## config.mk

```make
export PLATFORM = ihp-sg13g2
export DESIGN_NAME = inst_fetch
export DESIGN_NICKNAME = d
export VERILOG_FILES = /design/src/rtl/inst_fetch_pkg.sv /design/src/rtl/fetch_wait_cnt.sv /design/src/rtl/inst_fetch.sv
export SDC_FILE = /design/constraint.sdc
export NUM_CORES = 1
export LEC_CHECK = 0
export ABC_AREA = 1
export BUFFER_PORTS_ARGS = -buffer_cell sg13g2_buf_4
export CELL_PAD_IN_SITES_DETAIL_PLACEMENT = 0
export CELL_PAD_IN_SITES_GLOBAL_PLACEMENT = 1
export CORE_MARGIN = 17
export CORE_UTILIZATION = 41
export DETAILED_ROUTE_END_ITERATION = 8
export GPL_TIMING_DRIVEN = 0
export PLACE_DENSITY_LB_ADDON = 0.1
export SYNTH_ARGS = -nofsm -noshare
export SYNTH_HDL_FRONTEND = slang
export SYNTH_SLANG_ARGS = --single-unit
```

## constraint.sdc

```tcl
create_clock -name clk -period 1.1 [get_ports clk]
set_clock_uncertainty 0.15 [all_clocks]
set_input_delay 0.055 -clock clk [delete_from_list [all_inputs] [get_ports clk]]
set_output_delay 0.055 -clock clk [all_outputs]
set_load 0.005 [all_outputs]
```

## src/rtl/inst_fetch_pkg.sv

```systemverilog
// Shared types and widths for the instruction fetch stage.
// Holds the FSM state encoding and the SRAM address-bus width.
package inst_fetch_pkg;

    localparam int unsigned XLEN      = 32;
    localparam int unsigned SramAddrW = 20;
    localparam int unsigned WaitCntW  = 3;

    typedef enum logic [1:0] {
        StIdle,
        StRead,
        StValid
    } fetch_state_e;

endpackage

```

## src/rtl/fetch_wait_cnt.sv

```systemverilog
// SRAM wait-state counter: loads the extra read-cycle count and counts down to zero.
// The zero flag tells the fetch FSM that the read data is ready to capture.
module fetch_wait_cnt
    import inst_fetch_pkg::*;
#(
    parameter int unsigned Width = WaitCntW
) (
    input  logic             clk,
    input  logic             rst,
    input  logic             load,
    input  logic [Width-1:0] load_val,
    input  logic             dec,
    output logic             zero
);

    logic [Width-1:0] cnt_q;
    logic [Width-1:0] cnt_d;

    always_comb begin
        cnt_d = cnt_q;
        if (load) begin
            cnt_d = load_val;
        end else if (dec && (cnt_q != '0)) begin
            cnt_d = cnt_q - Width'(1);
        end
    end

    always_ff @(posedge clk) begin
        if (rst) begin
            cnt_q <= '0;
        end else begin
            cnt_q <= cnt_d;
        end
    end

    assign zero = (cnt_q == '0);

endmodule

```

## src/rtl/inst_fetch.sv

```systemverilog
// Instruction fetch stage: reads one word from an asynchronous SRAM per PC handshake
// and presents it to ID with a valid/ready handshake; FLUSH discards any fetch in flight.
module inst_fetch
    import inst_fetch_pkg::*;
#(
    parameter int unsigned WAIT_CYCLES = 1
) (
    input  logic                 clk,
    input  logic                 rst,
    input  logic                 pc_ce,
    input  logic [XLEN-1:0]      pc,
    input  logic                 flush,
    input  logic                 id_ready,
    input  logic [XLEN-1:0]      sram_data,
    output logic [SramAddrW-1:0] sram_addr,
    output logic                 sram_ce_n,
    output logic                 sram_oe_n,
    output logic                 sram_we_n,
    output logic [XLEN-1:0]      inst,
    output logic [XLEN-1:0]      inst_pc,
    output logic                 inst_valid,
    output logic                 inst_adel,
    output logic                 stall_req
);

    fetch_state_e state_q, state_d;
    logic [XLEN-1:0] addr_q;
    logic [XLEN-1:0] inst_q;
    logic [XLEN-1:0] inst_pc_q;

    logic cnt_zero;
    logic accept;
    logic capture;
    logic cnt_dec;

    assign accept  = (state_q == StIdle) && pc_ce && !flush;
    assign capture = (state_q == StRead) && cnt_zero && !flush;
    assign cnt_dec = (state_q == StRead) && !cnt_zero && !flush;

    fetch_wait_cnt #(
        .Width (WaitCntW)
    ) u_wait_cnt (
        .clk      (clk),
        .rst      (rst),
        .load     (accept),
        .load_val (WaitCntW'(WAIT_CYCLES)),
        .dec      (cnt_dec),
        .zero     (cnt_zero)
    );

    always_ff @(posedge clk) begin
        if (rst) begin
            state_q   <= StIdle;
            addr_q    <= '0;
            inst_q    <= '0;
            inst_pc_q <= '0;
        end else begin
            state_q <= state_d;
            if (accept) begin
                addr_q <= pc;
            end
            if (capture) begin
                inst_q    <= sram_data;
                inst_pc_q <= addr_q;
            end
        end
    end

    // FLUSH overrides everything; a VALID handshake with ID_READY still completes.
    always_comb begin
        state_d = state_q;
        unique case (state_q)
            StIdle: begin
                if (accept) begin
                    state_d = StRead;
                end
            end
            StRead: begin
                if (flush) begin
                    state_d = StIdle;
                end else if (cnt_zero) begin
                    state_d = StValid;
                end
            end
            StValid: begin
                if (flush || id_ready) begin
                    state_d = StIdle;
                end
            end
            default: state_d = StIdle;
        endcase
    end

    // Strobes and stall are gated by reset so they are safe before the first edge.
    always_comb begin
        sram_ce_n  = rst || (state_q != StRead);
        sram_oe_n  = rst || (state_q != StRead);
        sram_we_n  = 1'b1;
        sram_addr  = addr_q[21:2];
        inst       = inst_q;
        inst_pc    = inst_pc_q;
        inst_valid = (state_q == StValid);
        inst_adel  = (state_q == StValid) && (inst_pc_q[1:0] != 2'b00);
        stall_req  = rst || (!flush && !((state_q == StValid) && id_ready));
    end

endmodule

```

==> qor.yml, run 1 <==
die_h_um: 183
cts_sinks: 101
fin_setup_tns_ns: -3.03
place_area_sq_um: 12400
numCtsBuffers: 17
avgSynthCellArea_sq_um: 16.5
final_net_count: 1023
gp_congestion: 0.526
fp.dieArea_sq_um: 33500
total_power_uw: 9930
crit_arrival_ns: 1.20
rows: 38
p_seq_share_pct: 52.7
final_common_cell: "buf_4"
grt_use_total_pct: 9.72
max_cap_violations: 0
max-slew-margin-rel_pct: 90.1
synth_area_sq_um: 9090
grt_max_degree: 17
die_w_um: 183
layout_common_cells: "160 x buf_4, 118 x nor2_2, 102 x tiehi"
finalMaxSlewViolations: 0
postLayoutCellArea_sq_um: 16200
grt_overflow_total: 0
clock_latency_ns: 0.30
fin_crit_sh_pct: 107
final_hold_viol_count: 0
io_buffers: 157
synth_comb_area_leader: "simple AND/OR/NAND/NOR gates"
combPwrFrac_pct: 13.7
clkPwrFrac_pct: 33.6
cts_buffer_depth: 2
drc: 0
num_antenna_cells: 0
rsz0062_at_grt: "yes"
io-pin-count: 159
setup_ws_ns: -0.0762
seq_area_frac_synth_pct: 54.4
synthMuxAreaShare_pct: 0
vias: 4727
wire_per_inst_um: 25.2
wl_um: 24200
max_freq_ghz: 0.850
leakage_uw: 0.513
grt_pass1_vias: 5109
net-switching-power_uw: 1720
preCtsSetupSlack_ns: -0.659
drt-initial-drc-count: 251
antenna_found_initial: 0
ir_drop_mv: 7.31
hold_path_class: "in -> reg"
switching_share_pct: 17.3
ys_seq_elements: 101
violations: "max-fanout violations, negative setup slack"
critPathKind: "reg -> reg"
power.internal_uw: 8210
n_fill_cell: 859
hold_slack_ns: 0.0517
via_per_inst: 4.91
initial_core_util_pct: 42.7
clkTransAtPathRegs_ns: 0.03
crit_path_end_kind: "flip-flop"
first_pass_iters: 4
start_kind: "flip-flop"
clockRootBuffer: "buf_8"
crit_path_max_fanout: 8
yosys.area_share.xor_xnor_pct: 0.160
coreArea_sq_um: 21300
layout-drive-gt1-share_pct: 41.2
final_antenna_net_count: 0
required_ns: 1.13
synth_cell_types: 22
num_tap_cells: 0
grt_pass1_wl_um: 36600
area_delta_synth_final_pct: 77.8
p_per_area_nw_per_um2: 615
drv_fanout: 1
htreeDepth: 4
synth-simple-area-share_pct: 27.9
hpwl_um: 17300
worstMarginPinSlew_ns: 0.247
status: "complete, but fails checks"
syn_inst: 552
yosysWarnings: 1
cts_tree: "built"
synth-compound-area-share_pct: 6.99
min_period_ns: 1.18
setup_viol: 79
worst max-delay path: stages (launching register included):
cell      delay, ns
dfrbpq_2       0.20
nor3_2         0.12
buf_8          0.12
nand2_2        0.10
inv_8          0.04
buf_16         0.09
buf_16         0.08
buf_16         0.07
nor2_2         0.03
nor2_2         0.06
routing by layer:
| metal | GRT usage, % | wire length [um] | up-vias |
|---|---|---|---|
| Metal5 | 0 | 0 | - |
| Metal4 | 0 | 447 | 0 |
| Metal3 | 14.2 | 9920 | 60 |
| Metal2 | 26.0 | 13900 | 2132 |
| Metal1 | - | - | 2535 |
what timing repair did:
action	in CTS	in global routing
pin swaps	80	51
hold buffers	70	0
gates cloned	0	0
hold endpoints to repair	70	0
setup buffers	11	8
setup endpoints to repair	100	104
gates resized for setup	136	84
power by group through the flow:
stage                     logic, uW  registers (uW)  clock network (uW)
final                          1360            5240                3340
after global routing           1460            5240                3530
after CTS                      1170            5230                3400
after detailed placement        873            5270                   0
after global placement          823            5270                   0
after floorplan                 436            5260                   0
layout make-up:
| cell class | instances | area (sq um) | area share [%] |
|---|---|---|---|
| sequential | 101 | 4960 | 30.7 |
| timing repair buffer | 283 | 4830 | 29.9 |
| multi-input combinational | 349 | 3490 | 21.6 |
| buffer | 59 | 1090 | 6.74 |
| clock buffer | 17 | 749 | 4.64 |
| tie | 102 | 740 | 4.58 |
| inverter | 41 | 240 | 1.48 |
| clock inverter | 11 | 59.9 | 0.371 |
kinds of logic after synthesis:
logic type | count (synthesis)
other | 1
AOI/OAI and AO/OA | 70
xor gates and xnor gates | 1
buffers and inverters | 101
and+or+nand+nor | 278
DFF | 101
synth_stat cells:
master      n  share of area (%)
a21oi_1    37                3.7
and2_1      1               0.10
buf_1      34                2.7
buf_2      10                1.0
buf_4       1               0.16
buf_8      15                3.9
dfrbpq_1  101                 54
inv_1      38                2.3
inv_2       2               0.16
inv_8       1               0.20
nand2_1    69                5.5
nand2_2     1               0.12
nand3_1    36                3.6
nand3b_1   32                4.5
nor2_1     64                5.1
nor2_2     70                8.4
nor2b_1     1               0.10
nor3_1      2               0.20
nor3_2      2               0.36
o21ai_1    33                3.3
tiehi       1              0.080
xnor2_1     1               0.16
sequential cells by signal, indices dropped and copies added (netlist names):
name / flops
state_q: 2
inst_pc: 32
inst: 32
addr_q: 32
u_wait_cnt.cnt_q: 3
stage by stage:
stage               util [%]  instances
floorplan                  -        653
global placement        56.8        810
detailed placement      58.1        848
CTS                     72.2        957
global route            75.8        963
finish                  75.8        963
path summary, 6_finish.rpt:
path | startpoint | endpoint | slack (ns) | depth (start not counted)
max | state_q[1] | inst[1] | -0.08 | 9
min | flush | state_q[1] | 0.05 | 6
max reg2reg | state_q[1] | inst[1] | -0.08 | 9
min reg2reg | addr_q[0] | addr_q[0] | 0.14 | 2
Power figures use the tool's default switching activity.
==> run 2, diff against run 1 <==
--- a/config.mk
+++ b/config.mk
@@ -10,7 +10,7 @@
 export CELL_PAD_IN_SITES_DETAIL_PLACEMENT = 0
 export CELL_PAD_IN_SITES_GLOBAL_PLACEMENT = 1
 export CORE_MARGIN = 17
-export CORE_UTILIZATION = 41
+export CORE_UTILIZATION = 44
 export DETAILED_ROUTE_END_ITERATION = 8
 export GPL_TIMING_DRIVEN = 0
 export PLACE_DENSITY_LB_ADDON = 0.1
==> constraint.sdc (replaced) <==
create_clock -name clk -period 1.4 [get_ports clk]
set_clock_uncertainty 0.15 [all_clocks]
set_input_delay 0.07 -clock clk [delete_from_list [all_inputs] [get_ports clk]]
set_output_delay 0.07 -clock clk [all_outputs]
set_load 0.005 [all_outputs]
==> qor.yml, run 2 (same netlist as run 1, synthesis figures left out) <==
status: "complete, but fails checks"
violations: "max-fanout violations"
htreeDepth: 4
combPwrFrac_pct: 10.9
layout_common_cells: "159 x buf_4, 102 x tiehi, 100 x dfrbpq_1"
final_hold_viol_count: 0
finalMaxSlewViolations: 0
final_net_count: 1007
hp-start: "flush"
wire_per_inst_um: 23.6
worstMarginPinSlew_ns: 0.209
r2r_end: "addr_q[22]"
coreArea_sq_um: 20000
fin_crit_sh_pct: 93.0
post-cts-setup-buffer-count: 0
layout-drive-gt1-share_pct: 30.9
vias: 4543
p_per_area_nw_per_um2: 524
power.internal_uw: 6270
numCtsBuffers: 17
crit_arrival_ns: 1.32
required_ns: 1.42
max-slew-margin-rel_pct: 91.7
rows: 37
cp_num_buf_inv: 4
fp.dieArea_sq_um: 31600
rr_startpoint: "state_q[0]"
wl_um: 22300
worst-path-stages: 7
slowest_stage: "dfrbpq_2"
clock_latency_ns: 0.30
hold_path_class: "in -> reg"
final_common_cell: "buf_4"
switching_share_pct: 16.9
via_per_inst: 4.80
rr_worst_depth: 7
die_w_um: 178
hold_depth: 7
worstHoldEndpoint: "inst[25]"
rsz0062_at_grt: "no"
max_cap_violations: 0
clkPwrFrac_pct: 34.7
crit_chain: "nor2_1, nand2_1, buf_2, buf_2, buf_2, buf_1, a21oi_1"
final_antenna_net_count: 0
grt_pass1_wl_um: 34800
ir_drop_mv: 9.74
die_h_um: 178
cts_tree: "built"
initial_core_util_pct: 45.4
path_delay_family: "buffers and inverters"
min_period_ns: 1.30
area_delta_synth_final_pct: 58.7
max_freq_ghz: 0.768
place_area_sq_um: 12400
slowest_delay_ns: 0.20
grt_max_degree: 17
grt_overflow_total: 0
first_pass_iters: 4
cts_sinks: 101
grt_pass1_vias: 5053
net-switching-power_uw: 1280
reg2reg_slack_ns: 0.1
io-pin-count: 159
start_kind: "flip-flop"
hold_slack_ns: 0.0505
postLayoutCellArea_sq_um: 14400
antenna_found_initial: 0
io_buffers: 157
crit_top_cell: "buf_2"
clockRootBuffer: "buf_8"
leakage_uw: 0.478
drv_fanout: 1
setup_viol: 0
drc: 0
num_antenna_cells: 0
grt_use_total_pct: 9.89
gp_congestion: 0.511
p_seq_share_pct: 54.4
drt-initial-drc-count: 181
critPathKind: "reg -> reg"
crit_path_max_fanout: 8
hpwl_um: 17000
cts_buffer_depth: 2
crit_path_end_kind: "flip-flop"
clkTransAtPathRegs_ns: 0.03
num_tap_cells: 0
## run 2: cell types whose count changed in the layout (fill, tap and decap cells not counted), sizes merged
cell         before  now
dlygate4sd2       1    0
buf             289  272
dlygate4sd3      69   71
## run 2: tightest hold or removal path: cells and delay by family
| family | cells | cell delay (ns) |
|---|---|---|
| buffers and inverters | 3 | 0.20 |
| AND/OR/NAND/NOR | 4 | 0.20 |
## run 2: area by class of cell
| type | count | area, sq um |
|---|---|---|
| Buffer | 60 | 715 |
| Timing Repair Buffer | 266 | 3780 |
| Tie cell | 102 | 740 |
| Sequential cell | 101 | 4950 |
| Clock buffer | 17 | 749 |
| Clock inverter | 11 | 59.9 |
| Multi-Input combinational cell | 349 | 3190 |
| Inverter | 41 | 240 |
| Fill cell | 913 | 5580 |
## run 2: power groups by stage
| stage | Sequential (uW) | Clock (uW) | Combinational [uW] |
|---|---|---|---|
| after floorplan | 4130 | 0 | 343 |
| after global placement | 4140 | 0 | 641 |
| after detailed placement | 4140 | 0 | 680 |
| after CTS | 4110 | 2670 | 815 |
| after global routing | 4120 | 2770 | 902 |
| final | 4110 | 2620 | 824 |
## run 2: worst max path at each step
| stage | slack (ns) | end | startpoint |
|---|---|---|---|
| 3_5_place_dp | -0.37 | inst_pc[4] | state_q[0] |
| 4_1_cts | 0.02 | inst[31] | u_wait_cnt.cnt_q[0] |
| 5_1_grt | 0.01 | addr_q[22] | state_q[0] |
| 6_report | 0.1 | addr_q[22] | state_q[0] |
| 2_1_floorplan | 0.39 | inst_pc[0] | state_q[0] |
| 3_3_place_gp | 0.28 | inst[12] | state_q[0] |
## run 2: stage by stage
step | TNS, ns | total power [uW] | utilization, % | instances | setup slack [ns]
2_1_floorplan | 0 | 4480 | - | 653 | 0.393
3_3_place_gp | 0 | 4780 | 60.5 | 810 | 0.284
3_5_place_dp | -17.58 | 4820 | 61.9 | 848 | -0.370
4_1_cts | 0 | 7600 | 72.0 | 947 | 0.0211
5_1_grt | 0 | 7790 | 72.1 | 947 | 0.0110
6_report | 0 | 7550 | 72.1 | 947 | 0.0980
## run 2: timing repair
item,CTS,global route
pin swaps,0,1
hold buffers,71,0
resized for setup,18,6
setup endpoints to repair,73,44
hold endpoints to repair,72,0
## run 2: metal layers
metal   GRT usage, %  vias up  routed length [um]
Metal1             -     2490                   -
Metal2          25.2     1987               12400
Metal3          15.4       64                9570
Metal4             0        2                 287
Metal5             0        -                   7
==> run 3, diff against run 2 <==
==> constraint.sdc (replaced) <==
create_clock -name clk -period 1.53 [get_ports clk]
set_clock_uncertainty 0.15 [all_clocks]
set_input_delay 0.0765 -clock clk [delete_from_list [all_inputs] [get_ports clk]]
set_output_delay 0.0765 -clock clk [all_outputs]
set_load 0.005 [all_outputs]
==> qor.yml, run 3 (same netlist as run 1, synthesis figures left out) <==
fin_util_pct: 71.6
ff_latch_area_sq_um: 4950
cts_buffer_depth: 2
initial_core_util_pct: 45.4
num_antenna_cells: 0
start_kind: "input port"
antenna_found_initial: 0
min_period_ns: 1.42
rr_worst_depth: 10
max-slew-margin-rel_pct: 91.8
io-pin-count: 159
drt-initial-drc-count: 188
grt_max_degree: 17
critPathKind: "in -> out"
grt_pass1_vias: 5043
htreeDepth: 4
n_fill_cell: 921
final_antenna_net_count: 0
ir_drop_mv: 10.9
worstSetupEndpoint: "sram_oe_n"
area_delta_synth_final_pct: 57.6
drc: 0
clkTransAtPathRegs_ns: 0.03
gp_congestion: 0.511
finalMaxSlewViolations: 0
r2r_end: "inst[7]"
fin_setup_tns_ns: 0
num_tap_cells: 0
grt_overflow_total: 0
clock_latency_ns: 0.30
setup_viol: 0
crit_path_max_fanout: 8
fin_crit_sh_pct: 92.5
layout-drive-gt1-share_pct: 30.5
rr_startpoint: "state_q[0]"
final_common_cell: "buf_4"
crit_path_end_kind: "output pin"
violations: "max-fanout violations"
hold_path_class: "in -> reg"
coreArea_sq_um: 20000
crit_arrival_ns: 1.19
io_buffers: 157
max_freq_ghz: 0.706
first_pass_iters: 4
final_net_count: 1004
via_per_inst: 4.80
final_hold_viol_count: 0
vias: 4531
fp.dieArea_sq_um: 31600
layout_common_cells: "160 x buf_4, 102 x tiehi, 101 x dfrbpq_1"
wl_um: 22100
hpwl_um: 17000
rows: 37
rsz0062_at_grt: "no"
status: "complete, but fails checks"
cts_tree: "built"
hold_slack_ns: 0.0728
leakage_uw: 0.482
p_per_area_nw_per_um2: 481
die_h_um: 178
grt_use_total_pct: 9.85
worstMarginPinSlew_ns: 0.205
grt_pass1_wl_um: 34700
max_cap_violations: 0
crit_start: "rst"
die_w_um: 178
drv_fanout: 1
wire_per_inst_um: 23.5
clockRootBuffer: "buf_8"
required_ns: 1.30
reg2reg_slack_ns: 0.12
cts_sinks: 101
numCtsBuffers: 17
multiInputGateArea_sq_um: 3190
-- run 3: per-layer routing --
layer	wire length [um]	part of all wire, %	up-vias	GRT usage [%]
Metal5	7	0.032	-	0
Metal4	282	1.3	2	0
Metal3	9490	43	56	15.3
Metal2	12400	56	1991	25.2
Metal1	-	-	2482	-
-- run 3: power breakdown --
| part | switching (uW) | internal [uW] | total [uW] |
|---|---|---|---|
| sequential | 37.7 | 3720 | 3760 |
| combinational | 320 | 420 | 741 |
| clock | 804 | 1590 | 2390 |
-- run 3: layout make-up --
| class | instances | area share (%) |
|---|---|---|
| buffer | 60 | 4.93 |
| clock buffer | 17 | 5.23 |
| clock inverter | 11 | 0.418 |
| inverter | 41 | 1.67 |
| multi-input combinational | 349 | 22.3 |
| sequential | 101 | 34.5 |
| tie | 102 | 5.17 |
| timing repair buffer | 263 | 25.8 |
-- run 3: worst min-delay path by stage --
stage	to	startpoint	cells past startpoint	slack, ns
2_1_floorplan	state_q[0]	rst	1	-0.02
3_3_place_gp	state_q[1]	rst	2	0.08
3_5_place_dp	state_q[1]	rst	2	0.08
4_1_cts	inst[25]	flush	7	0.06
5_1_grt	inst[25]	flush	7	0.11
6_report	inst[25]	flush	7	0.07
-- run 3: metrics by stage --
stage	total power, uW	std cells	instance area, sq um	worst slack [ns]
after floorplan	4100	653	9820	0.523
after global placement	4370	810	12100	0.414
after detailed placement	4410	848	12400	-0.240
after CTS	6940	944	14300	0.00531
after global routing	7120	944	14300	0.0210
final	6890	944	14300	0.114
-- run 3: timing repair --
item	in CTS	in global routing
resized for setup	4	10
hold buffers	68	0
endpoints found under the setup margin	57	48
setup buffers	0	0
hold endpoints to repair	70	0
-- run 3: critical path: stages --
cell	delay (ns)
buf_4	0.07
inv_2	0.03
dlygate4sd3_1	0.39
buf_1	0.13
buf_2	0.16
nand3_1	0.15
buf_1	0.10
buf_4	0.07
